--- config.mk ---
export PLATFORM = ihp-sg13g2
export DESIGN_NAME = cpu_fetch
export DESIGN_NICKNAME = d
export VERILOG_FILES = /design/src/rtl/cpu_fetch.sv
export SDC_FILE = /design/constraint.sdc
export NUM_CORES = 1
export LEC_CHECK = 0
export ABC_AREA = 1
export ABC_CLOCK_PERIOD_IN_PS = 2450
export BUFFER_PORTS_ARGS = -buffer_cell sg13g2_buf_2
export CAP_MARGIN = 15
export CELL_PAD_IN_SITES_DETAIL_PLACEMENT = 0
export CELL_PAD_IN_SITES_GLOBAL_PLACEMENT = 1
export CORE_MARGIN = 20
export CORE_UTILIZATION = 39
export CTS_CLUSTER_SIZE = 7
export DETAILED_ROUTE_END_ITERATION = 8
export HOLD_SLACK_MARGIN = 0.05
export PLACE_DENSITY_LB_ADDON = 0.15
export SLEW_MARGIN = 10
export SYNTH_ARGS = -nofsm -noshare
export SYNTH_HDL_FRONTEND = slang
export SYNTH_SLANG_ARGS = --single-unit
--- constraint.sdc ---
create_clock -name clk -period 2.45 [get_ports clk]
set_input_delay 0.3675 -clock clk [delete_from_list [all_inputs] [get_ports clk]]
set_output_delay 0.3675 -clock clk [all_outputs]
set_load 0.01 [all_outputs]
--- src/rtl/cpu_fetch.sv ---
// Instruction fetch front end: issues word-aligned fetches, tags each in-flight
// request with its PC, and buffers returned words in a 2-entry decode queue.
module cpu_fetch #(
  parameter logic [31:0] RESET_PC = 32'h0000_0000
) (
  input  logic        clk,
  input  logic        rst,
  output logic        imem_req_valid,
  input  logic        imem_req_ready,
  output logic [31:0] imem_req_addr,
  input  logic        imem_resp_valid,
  input  logic [31:0] imem_resp_data,
  input  logic        redirect_valid,
  input  logic [31:0] redirect_pc,
  output logic        dec_valid,
  input  logic        dec_ready,
  output logic [31:0] dec_instr,
  output logic [31:0] dec_pc,
  output logic [24:0] dec_imm_data
);

  logic [31:0] pc_q;
  logic [1:0]  out_cnt;
  logic [1:0]  q_count;
  logic [2:0]  drop_cnt;
  logic [31:0] tag_q   [2];
  logic [31:0] q_instr [2];
  logic [31:0] q_pc    [2];

  logic       req_fire;
  logic       pop;
  logic       resp_drop;
  logic       resp_acc;
  logic [2:0] in_flight;

  assign req_fire  = imem_req_valid && imem_req_ready;
  assign pop       = dec_valid && dec_ready;
  assign resp_drop = imem_resp_valid && (drop_cnt != 3'd0);
  assign resp_acc  = imem_resp_valid && (drop_cnt == 3'd0);

  // Every issued request must already own a queue slot, so the queue never overflows.
  assign in_flight      = {1'b0, out_cnt} + {1'b0, q_count} - {2'b00, pop};
  assign imem_req_valid = !rst && !redirect_valid && (in_flight < 3'd2);
  assign imem_req_addr  = pc_q;

  assign dec_valid    = !rst && (q_count != 2'd0);
  assign dec_instr    = q_instr[0];
  assign dec_pc       = q_pc[0];
  assign dec_imm_data = q_instr[0][31:7];

  always_ff @(posedge clk) begin
    if (rst) begin
      pc_q     <= RESET_PC & 32'hFFFF_FFFC;
      out_cnt  <= 2'd0;
      q_count  <= 2'd0;
      drop_cnt <= 3'd0;
    end else if (redirect_valid) begin
      // Responses still owed for flushed requests; one arriving now is already accounted for.
      pc_q     <= redirect_pc & 32'hFFFF_FFFC;
      out_cnt  <= 2'd0;
      q_count  <= 2'd0;
      drop_cnt <= drop_cnt + {1'b0, out_cnt} - {2'b00, imem_resp_valid};
    end else begin
      if (req_fire)
        pc_q <= pc_q + 32'd4;
      out_cnt <= out_cnt + {1'b0, req_fire} - {1'b0, resp_acc};
      q_count <= q_count + {1'b0, resp_acc} - {1'b0, pop};
      if (resp_drop)
        drop_cnt <= drop_cnt - 3'd1;
    end
  end

  // Payload storage; occupancy counters above decide which entries are meaningful.
  always_ff @(posedge clk) begin
    case ({req_fire, resp_acc})
      2'b10: tag_q[out_cnt[0]] <= pc_q;
      2'b01: tag_q[0] <= tag_q[1];
      2'b11: begin
        if (out_cnt == 2'd1) begin
          tag_q[0] <= pc_q;
        end else begin
          tag_q[0] <= tag_q[1];
          tag_q[1] <= pc_q;
        end
      end
      default: ;
    endcase

    case ({resp_acc, pop})
      2'b10: begin
        q_instr[q_count[0]] <= imem_resp_data;
        q_pc[q_count[0]]    <= tag_q[0];
      end
      2'b01: begin
        q_instr[0] <= q_instr[1];
        q_pc[0]    <= q_pc[1];
      end
      2'b11: begin
        if (q_count == 2'd1) begin
          q_instr[0] <= imem_resp_data;
          q_pc[0]    <= tag_q[0];
        end else begin
          q_instr[0] <= q_instr[1];
          q_pc[0]    <= q_pc[1];
          q_instr[1] <= imem_resp_data;
          q_pc[1]    <= tag_q[0];
        end
      end
      default: ;
    endcase
  end

endmodule

==> results.yml, run 1 <==
cells_and_area:
  nets: 1693
  diodes: 0
  multi_input_area_um2: 6870
  final_cell_mix: "o21ai_1 (231), dfrbpq_1 (221), tiehi (221)"
  fillers: 2798
  mostFrequentLayoutCell: "o21ai_1"
  regArea_um2: 10800
  drive_above_1_share: 0.157
  syn_to_final_growth_pct: 27.1
power_and_ir_drop:
  p_seq_frac: 0.563
  total_power_mw: 12.7
  p_per_area_nw_per_um2: 526
  clock_power_share: 0.259
  swShare: 0.215
  internal_power_mw: 9.94
  comb_power_share: 0.178
  p_switching_mw: 2.72
  leakagePower_nw: 1570
  irDropWorstVdd_uv: 6140
outcome:
  outcome: "completed"
global_route:
  grt_pass1_vias: 8840
  grt_overflow: 0
  antenna_found_initial: 0
  grt_pass1_wl_um: 56200
  grt_use_total: 0.0696
  grt_max_degree: 9
floorplanning:
  die_h_um: 260
  taps: 0
  dieArea_um2: 67800
  row_count: 57
  core-area_um2: 47400
  initial_utilization: 0.400
  die_w_um: 260
  io_pins: 193
job:
  cap_viol_max_count: 0
yosys:
  avgSynthCellArea_um2: 16.4
  ys_seq_elements: 221
  synthDistinctLibCells: 28
  syn_area_um2: 18900
  synth-main-ff-cell: "dfrbpq_1"
  ys_warn_count: 1
  synth_cells: 1153
  synth_seq_area_share: 0.571
critical_path:
  path_class: "reg -> reg"
  cp-end-kind: "flip-flop"
  reg2reg_slack_ns: 0.25
  cp.arrival_ns: 2.37
  startpoint_type: "flip-flop"
  reg2reg_to: "imem_req_addr[31]$_SDFFE_PP0P_"
  r2r-start: "imem_req_addr[2]$_SDFFE_PP0P_"
  critPathMaxFanout: 5
  cp.required_ns: 2.62
  reg2regPathDepth: 14
min_path:
  hold_class: "in -> reg"
  hold_end: "q_instr[1][28]$_DFFE_PP_"
  hp-start: "imem_resp_data[28]"
  holdPathStages: 2
clock_network:
  cts_root_buffer: "buf_8"
  cts.path.max_buffers: 3
  numCtsBuffers: 41
  insertion_delay_ns: 0.29
  cts_max_level: 3
  cts.sink_count: 221
  cts_tree: "built"
  ctsResizeCount: 0
  clk_pin_slew_ns: 0.02
detailed_routing:
  vias: 8213
  wl_per_cell_um: 22.2
  drtPass1Iterations: 4
  metal2Wirelength_um: 17800
  viasPerCell: 5.06
  drtIter0Drc: 298
  routed_wl_um: 36000
  antenna_left: 0
  wl_metal4_um: 69
  drc: 0
  route.metal3.wl_um: 18100
sta:
  setup_violations: 0
  rsz0062_at_grt: "no"
  hold_violations: 0
  slew_viol_final: 0
  skew_ns: 0.00736
  worst_slack_ns: 0.248
  worst_pin_slew_ns: 0.529
  max_freq_ghz: 0.454
  max_slew_margin: 0.789
  fanout_violations: 0
  finalSetupTns_ns: 0
  period_minus_slack_ns: 2.20
  finalCritPeriodShare: 0.899
place:
  dp_hpwl_um: 28600
  gp_congestion: 0.581
  io_buffer_count: 186
  dp_slack_ns: 0.188
==> sequential cells by signal, summed over array words and instances, names as in the netlist <==
name,cells
q_instr,64
q_pc,60
tag_q,60
imem_req_addr,30
drop_cnt,3
out_cnt,2
q_count,2
==> cell type report <==
type	count	area share
Tie cell	225	0.0678
Timing Repair Buffer	305	0.107
Multi-Input combinational cell	740	0.285
Inverter	89	0.0203
Clock buffer	42	0.0700
Sequential cell	221	0.449
==> metal layers <==
metal   track usage  up-vias  share of wire
Metal5            0        -              0
Metal1            -     4672              -
Metal2        0.153     3519           0.49
Metal4            0        0         0.0019
Metal3        0.128       22           0.50
==> power groups by stage <==
stage | registers (mW) | logic (mW) | clock network (mW)
finish | 7.13 | 2.26 | 3.28
floorplan | 7.16 | 1.32 | 0
detailed placement | 7.18 | 2.30 | 0
CTS | 7.15 | 2.31 | 3.34
global placement | 7.14 | 2.29 | 0
global route | 7.24 | 2.56 | 3.47
==> cells in the mapped netlist, types with 2 or more instances <==
cell type  count  area, um2
and2_1         4       36.3
nand2_1      134        973
nor2_1        85        617
a21oi_1       30        272
mux2_1        32        581
nand4_1        4       43.5
nand2b_1      95        862
xnor2_1       21        305
dfrbpq_1     221      10800
buf_1         98        711
a21o_1         3       38.1
nand3_1       52        472
a22oi_1       23        250
nor3_2         5       81.6
nor3_1         8       72.6
nand2_2        4       43.5
a221oi_1       3       43.5
inv_1         87        474
o21ai_1      231       2100
inv_2          2       14.5
buf_2          2       18.1
a21oi_2        2       29.0
nand3b_1       2       25.4
==> how the worst max path moves through the flow <==
stage	endpoint	slack [ns]	cells past startpoint	start
after floorplan	imem_req_addr[30]$_SDFFE_PP0P_	0.41	13	rst
after global placement	imem_req_addr[31]$_SDFFE_PP0P_	0.22	14	imem_req_addr[2]$_SDFFE_PP0P_
after detailed placement	imem_req_addr[31]$_SDFFE_PP0P_	0.19	14	imem_req_addr[2]$_SDFFE_PP0P_
after CTS	imem_req_addr[31]$_SDFFE_PP0P_	0.16	14	imem_req_addr[2]$_SDFFE_PP0P_
after global routing	imem_req_addr[31]$_SDFFE_PP0P_	0.01	14	imem_req_addr[2]$_SDFFE_PP0P_
final	imem_req_addr[31]$_SDFFE_PP0P_	0.25	14	imem_req_addr[2]$_SDFFE_PP0P_
==> stage by stage <==
stage	instance area, um2	hold WS [ns]	instances	util
final	24100	0.280	1622	0.509
after CTS	24100	0.244	1620	0.508
after global routing	24100	0.235	1622	0.509
after global placement	22400	0.275	1578	0.473
after floorplan	20600	0.266	1376	-
after detailed placement	22400	0.279	1578	0.473
==> critical path, stage by stage, from the launching register on <==
cell      delay, ns
dfrbpq_1       0.25
nand2_2        0.10
nor3_2         0.14
nand4_1        0.16
nor3_2         0.14
nand4_1        0.17
nor3_2         0.13
nand3_1        0.18
nor3_2         0.17
nand3_1        0.16
nor3_2         0.15
nand2_2        0.08
nand2_1        0.04
nand3_1        0.11
a21oi_2        0.08
==> logic make-up (layout without fill, tap and decap cells) <==
logic type             after synthesis  after routing  share of synthesized area
other                                2            225                   0.000766
XOR/XNOR                            22             22                     0.0169
multiplexers                        32             32                     0.0306
AO/OA/AOI/OAI                      292            292                      0.144
buffers and inverters              190            436                     0.0655
AND/OR/NAND/NOR                    394            394                      0.171
flip-flops                         221            221                      0.571
==> repair_timing <==
item,4_1_cts,5_1_grt
hold buffers,0,0
setup buffers,0,2
setup endpoints to repair,0,2
No activity file was read; power rests on OpenSTA's default activity.
==> inputs of run 2 (changes only) <==
--- a/config.mk
+++ b/config.mk
@@ -9,10 +9,10 @@
 export ABC_CLOCK_PERIOD_IN_PS = 2450
 export BUFFER_PORTS_ARGS = -buffer_cell sg13g2_buf_2
 export CAP_MARGIN = 15
-export CELL_PAD_IN_SITES_DETAIL_PLACEMENT = 0
-export CELL_PAD_IN_SITES_GLOBAL_PLACEMENT = 1
+export CELL_PAD_IN_SITES_DETAIL_PLACEMENT = 1
+export CELL_PAD_IN_SITES_GLOBAL_PLACEMENT = 2
 export CORE_MARGIN = 20
-export CORE_UTILIZATION = 39
+export CORE_UTILIZATION = 37
 export CTS_CLUSTER_SIZE = 7
 export DETAILED_ROUTE_END_ITERATION = 8
 export HOLD_SLACK_MARGIN = 0.05
==> run 2 against run 1 <==
Worst hold slack got worse by 0.053 ns; cell count increased by 1.1%; wire length increased by 7.1%; count of clock-buffer cells in the layout unchanged; non-clock buffer count increased by 18; sequential share of layout area decreased by 0.25 points; first-iteration DRC count decreased by 19%; combinational power about the same; power increased by 0.18%; design area increased by 0.63%; maximum frequency decreased by 1.4%; register-to-register slack got worse by 0.03 ns; critical path type unchanged; largest cell class unchanged; largest power group unchanged.
==> results.yml, run 2 (synthesized netlist as in run 1, its figures left out) <==
outcome:
  outcome: "completed"
place:
  gp_congestion: 0.521
  dp_hpwl_um: 30700
  io_buffer_count: 186
  dp.cells: 1582
floorplanning:
  die_w_um: 266
  initial_utilization: 0.376
  row_count: 59
  io_pins: 193
  core-area_um2: 50400
  dieArea_um2: 70900
  taps: 0
  die_h_um: 266
sta:
  rsz0062_at_grt: "yes"
  period_minus_slack_ns: 2.23
  setup_violations: 0
  hold_violations: 0
  worst_pin_slew_ns: 0.224
  skew_ns: 0.00784
  finalCritPeriodShare: 0.911
  max_freq_ghz: 0.448
  max_slew_margin: 0.911
  whs_ns: 0.227
  fanout_violations: 0
  slew_viol_final: 0
clock_network:
  cts_root_buffer: "buf_8"
  numCtsBuffers: 41
  clk_pin_slew_ns: 0.02
  cts.path.max_buffers: 3
  cts_tree: "built"
  cts_max_level: 3
  insertion_delay_ns: 0.29
  cts.sink_count: 221
global_route:
  grt_pass1_vias: 9264
  grt_max_degree: 9
  antenna_found_initial: 0
  grt_pass1_wl_um: 59400
  grt_overflow: 0
  grt_use_total: 0.0709
cells_and_area:
  diodes: 0
  drive_above_1_share: 0.159
  reg.largest.list: "q_instr x64, q_pc x60, tag_q x60"
  syn_to_final_growth_pct: 27.9
  largest_register_ffs: 64
  nets: 1711
  stdcell_count: 1640
  utilization: 0.481
  largest-register: "q_instr"
  final_cell_mix: "o21ai_1 (231), tiehi (221), dfrbpq_1 (217)"
  mostFrequentLayoutCell: "o21ai_1"
power_and_ir_drop:
  internal_power_mw: 9.94
  irDropWorstVdd_uv: 8310
  leakagePower_nw: 1630
  p_switching_mw: 2.74
  total_power_mw: 12.7
  clock_power_share: 0.258
  p_seq_frac: 0.562
  swShare: 0.216
  comb_power_share: 0.179
  p_per_area_nw_per_um2: 523
critical_path:
  cp.required_ns: 2.61
  reg2reg_slack_ns: 0.22
  critical_path.startpoint: "imem_req_addr[3]$_SDFFE_PP0P_"
  crit_chain: "nand2_2 > nor3_2 > nand4_1 > nor3_2 > nand4_1 > nor3_2 > nand3_1 > nor3_2 > nand3_1 > nor3_2 > buf_1 > nand3_1 > nand3_1 > a21oi_2"
  critPathMostFrequentCell: "nor3_2"
  startpoint_type: "flip-flop"
  cp.arrival_ns: 2.40
  reg2reg_to: "imem_req_addr[31]$_SDFFE_PP0P_"
  r2r-start: "imem_req_addr[3]$_SDFFE_PP0P_"
  crit_path_end: "imem_req_addr[31]$_SDFFE_PP0P_"
  worst_path_max_delay_cell: "nand4_1"
  critPathMaxFanout: 4
  cp-end-kind: "flip-flop"
  path_class: "reg -> reg"
  reg2regPathDepth: 14
  critPathMaxStageDelay_ns: 0.22
detailed_routing:
  viasPerCell: 5.07
  drc: 0
  antenna_left: 0
  wl_metal4_um: 51
  drtIter0Drc: 242
  routed.top_layer: "Metal4"
  metal2Wirelength_um: 19500
  vias: 8311
  wl_per_cell_um: 23.5
  routed_wl_um: 38600
  route.metal3.wl_um: 19100
  drtPass1Iterations: 4
min_path:
  hold_class: "in -> reg"
job:
  cap_viol_max_count: 0
run 2: worst min-delay path by stage:
stage                      startpoint                              to  slack, ns  cells past startpoint
2_1_floorplan  tag_q[1][10]$_DFFE_PP_          tag_q[1][10]$_DFFE_PP_       0.27                      2
3_3_place_gp   tag_q[1][16]$_DFFE_PP_          tag_q[1][16]$_DFFE_PP_       0.28                      2
3_5_place_dp   tag_q[1][23]$_DFFE_PP_          tag_q[1][23]$_DFFE_PP_       0.28                      2
4_1_cts                           rst  imem_req_addr[23]$_SDFFE_PP0P_       0.20                      2
5_1_grt                           rst  imem_req_addr[23]$_SDFFE_PP0P_       0.19                      2
6_report                          rst  imem_req_addr[23]$_SDFFE_PP0P_       0.23                      2
run 2: cell type report:
cell class	count	area, um2
Inverter	89	492
Timing Repair Buffer	323	2730
Multi-Input combinational cell	740	6870
Clock buffer	42	1690
Sequential cell	221	10800
Fill cell	3466	26200
Tie cell	225	1630
run 2: critical path, delay by kind of cell, from the launching register on:
kind | cells | cell delay [ns]
and+or+nand+nor | 12 | 1.71
DFF | 1 | 0.19
buffers and inverters | 1 | 0.12
AOI/OAI and AO/OA | 1 | 0.06
run 2: timing repair:
action | in CTS | in global routing
setup buffers | 0 | 16
gates resized for setup | 0 | 6
hold buffers | 0 | 0
endpoints found under the setup margin | 0 | 3
run 2: per-stage QoR:
| step | area (um2) | TNS (ns) | worst slack (ns) |
|---|---|---|---|
| after floorplan | 20600 | 0 | 0.411 |
| after global placement | 22400 | 0 | 0.175 |
| after detailed placement | 22400 | 0 | 0.149 |
| after CTS | 24100 | 0 | 0.131 |
| after global routing | 24200 | -0.0487 | -0.0373 |
| final | 24200 | 0 | 0.217 |
run 2: power groups by stage:
stage / Sequential, mW / Combinational (mW) / Clock [mW]
floorplan: 7.16 / 1.32 / 0
finish: 7.13 / 2.27 / 3.28
global route: 7.25 / 2.60 / 3.49
CTS: 7.16 / 2.33 / 3.36
detailed placement: 7.19 / 2.32 / 0
global placement: 7.16 / 2.29 / 0
run 2: routing by layer:
layer   global-route usage  vias up
Metal5                   0        -
Metal4                   0        0
Metal3               0.129       12
Metal2               0.157     3591
Metal1                   -     4708
==> inputs of run 3 (changes only) <==
--- a/config.mk
+++ b/config.mk
@@ -16,7 +16,7 @@
 export CTS_CLUSTER_SIZE = 7
 export DETAILED_ROUTE_END_ITERATION = 8
 export HOLD_SLACK_MARGIN = 0.05
-export PLACE_DENSITY_LB_ADDON = 0.15
+export PLACE_DENSITY_LB_ADDON = 0.1
 export SLEW_MARGIN = 10
 export SYNTH_ARGS = -nofsm -noshare
 export SYNTH_HDL_FRONTEND = slang
==> run 3 against run 2 <==
Sequential power about the same; setup slack improved by 0.044 ns; global-route usage up 0.078 points; non-clock buffer count down 19; critical path depth up 1; clock skew rose by 0.0017 ns; worst hold slack better by 0.051 ns.
==> results.yml, run 3 (synthesized netlist as in run 1, its figures left out) <==
clock_network:
  numCtsBuffers: 41
  clk_pin_slew_ns: 0.02
  cts.path.max_buffers: 3
  insertion_delay_ns: 0.29
  cts_max_level: 3
  cts_root_buffer: "buf_8"
  cts_tree: "built"
  cts.sink_count: 221
  ctsResizeCount: 0
sta:
  period_minus_slack_ns: 2.19
  hold_violations: 0
  max_freq_ghz: 0.457
  slew_viol_final: 0
  worst_pin_slew_ns: 0.261
  whs_ns: 0.278
  max_slew_margin: 0.896
  finalCritPeriodShare: 0.894
  fanout_violations: 0
  finalSetupTns_ns: 0
  rsz0062_at_grt: "no"
  skew_ns: 0.00959
  worst_slack_ns: 0.261
  setup_violations: 0
critical_path:
  cp-end-kind: "flip-flop"
  reg2reg_slack_ns: 0.26
  cp.required_ns: 2.60
  reg2regPathDepth: 15
  startpoint_type: "flip-flop"
  reg2reg_to: "imem_req_addr[29]$_SDFFE_PP0P_"
  critical_path.startpoint: "imem_req_addr[3]$_SDFFE_PP0P_"
  path_class: "reg -> reg"
  cp.arrival_ns: 2.34
  critPathMaxFanout: 5
  r2r-start: "imem_req_addr[3]$_SDFFE_PP0P_"
  crit_path_end: "imem_req_addr[29]$_SDFFE_PP0P_"
global_route:
  grt_max_degree: 9
  use_metal2: 0.159
  grt_overflow: 0
  grt_use_metal4: 0
  antenna_found_initial: 0
  grtUsagemetal3: 0.130
  grt_use_total: 0.0717
  grt_pass1_wl_um: 60100
  top_usage_layer: "Metal2"
  grt_pass1_vias: 9340
power_and_ir_drop:
  swShare: 0.218
  total_power_mw: 12.7
  p_seq_frac: 0.562
  p_switching_mw: 2.76
  clock_power_share: 0.259
  irDropWorstVdd_uv: 7160
  p_per_area_nw_per_um2: 527
  internal_power_mw: 9.94
  leakagePower_nw: 1640
  comb_power_share: 0.179
place:
  gp_congestion: 0.525
  io_buffer_count: 186
  dp.cells: 1578
  dp_hpwl_um: 30800
  dp_slack_ns: 0.152
min_path:
  hold_class: "in -> reg"
  holdPathStages: 2
detailed_routing:
  drtPass1Iterations: 4
  vias: 8282
  routed_wl_um: 38800
  drtIter0Drc: 225
  drc: 0
  viasPerCell: 5.11
  metal2Wirelength_um: 19600
  wl_metal4_um: 137
  route.metal3.wl_um: 19100
  antenna_left: 0
  wl_per_cell_um: 23.9
floorplanning:
  taps: 0
  io_pins: 193
  core-area_um2: 50400
  die_h_um: 266
  initial_utilization: 0.376
  row_count: 59
  dieArea_um2: 70900
  die_w_um: 266
cells_and_area:
  largest-register: "q_instr"
  largest_register_ffs: 64
  nets: 1692
  mostFrequentLayoutCell: "o21ai_1"
  drive_above_1_share: 0.154
  final_cell_mix: "o21ai_1 (231), dfrbpq_1 (221), tiehi (221)"
  diodes: 0
  fillers: 3465
  syn_to_final_growth_pct: 27.2
  reg.largest.list: "q_instr x64, q_pc x60, tag_q x60"
  stdcell_count: 1621
outcome:
  outcome: "completed"
job:
  cap_viol_max_count: 0
[run 3: critical path, stage by stage (launching register included)]
cell and delay [ns]:
dfrbpq_1 0.24, nand2_2 0.10, nor3_2 0.13, nand4_1 0.17
nor3_2 0.15, nand4_1 0.18, nor3_2 0.13, nand3_1 0.16
nor3_2 0.13, buf_1 0.13, nand2_2 0.08, nor2_2 0.09
nand4_1 0.14, nand2_1 0.07, nand3_1 0.08, a21oi_1 0.08
[run 3: cell type report]
type                       instances  area (um2)  share of cell area
multi-input combinational        740        6870               0.285
tie                              225        1630              0.0678
timing repair buffer             304        2590               0.108
sequential                       221       10800               0.449
clock buffer                      42        1690              0.0700
inverter                          89         488              0.0203
[run 3: how the worst min path moves through the flow]
stage,start,endpoint
finish,imem_resp_data[27],q_instr[1][27]$_DFFE_PP_
global route,imem_resp_data[27],q_instr[1][27]$_DFFE_PP_
CTS,imem_resp_data[27],q_instr[1][27]$_DFFE_PP_
detailed placement,tag_q[1][21]$_DFFE_PP_,tag_q[1][21]$_DFFE_PP_
global placement,tag_q[1][21]$_DFFE_PP_,tag_q[1][21]$_DFFE_PP_
floorplan,tag_q[1][10]$_DFFE_PP_,tag_q[1][10]$_DFFE_PP_
[run 3: power groups by stage]
stage	sequential, mW	clock (mW)	combinational, mW
after CTS	7.16	3.36	2.34
after global routing	7.26	3.50	2.61
after floorplan	7.16	0	1.32
after global placement	7.16	0	2.29
final	7.14	3.29	2.28
after detailed placement	7.19	0	2.32
[run 3: layer usage]
metal,vias to the layer above,share of wire
Metal5,-,0
Metal4,0,0.0035
Metal3,25,0.49
Metal2,3583,0.50
Metal1,4674,-
[run 3: repair_timing]
action	4_1_cts	5_1_grt
setup buffers	0	1
endpoints found under the setup margin	0	1
hold buffers	0	0
[run 3: stage by stage]
stage                      util  cell area [um2]
after floorplan               -            20600
after global placement    0.444            22400
after detailed placement  0.444            22400
after CTS                 0.478            24100
after global routing      0.478            24100
final                     0.478            24100
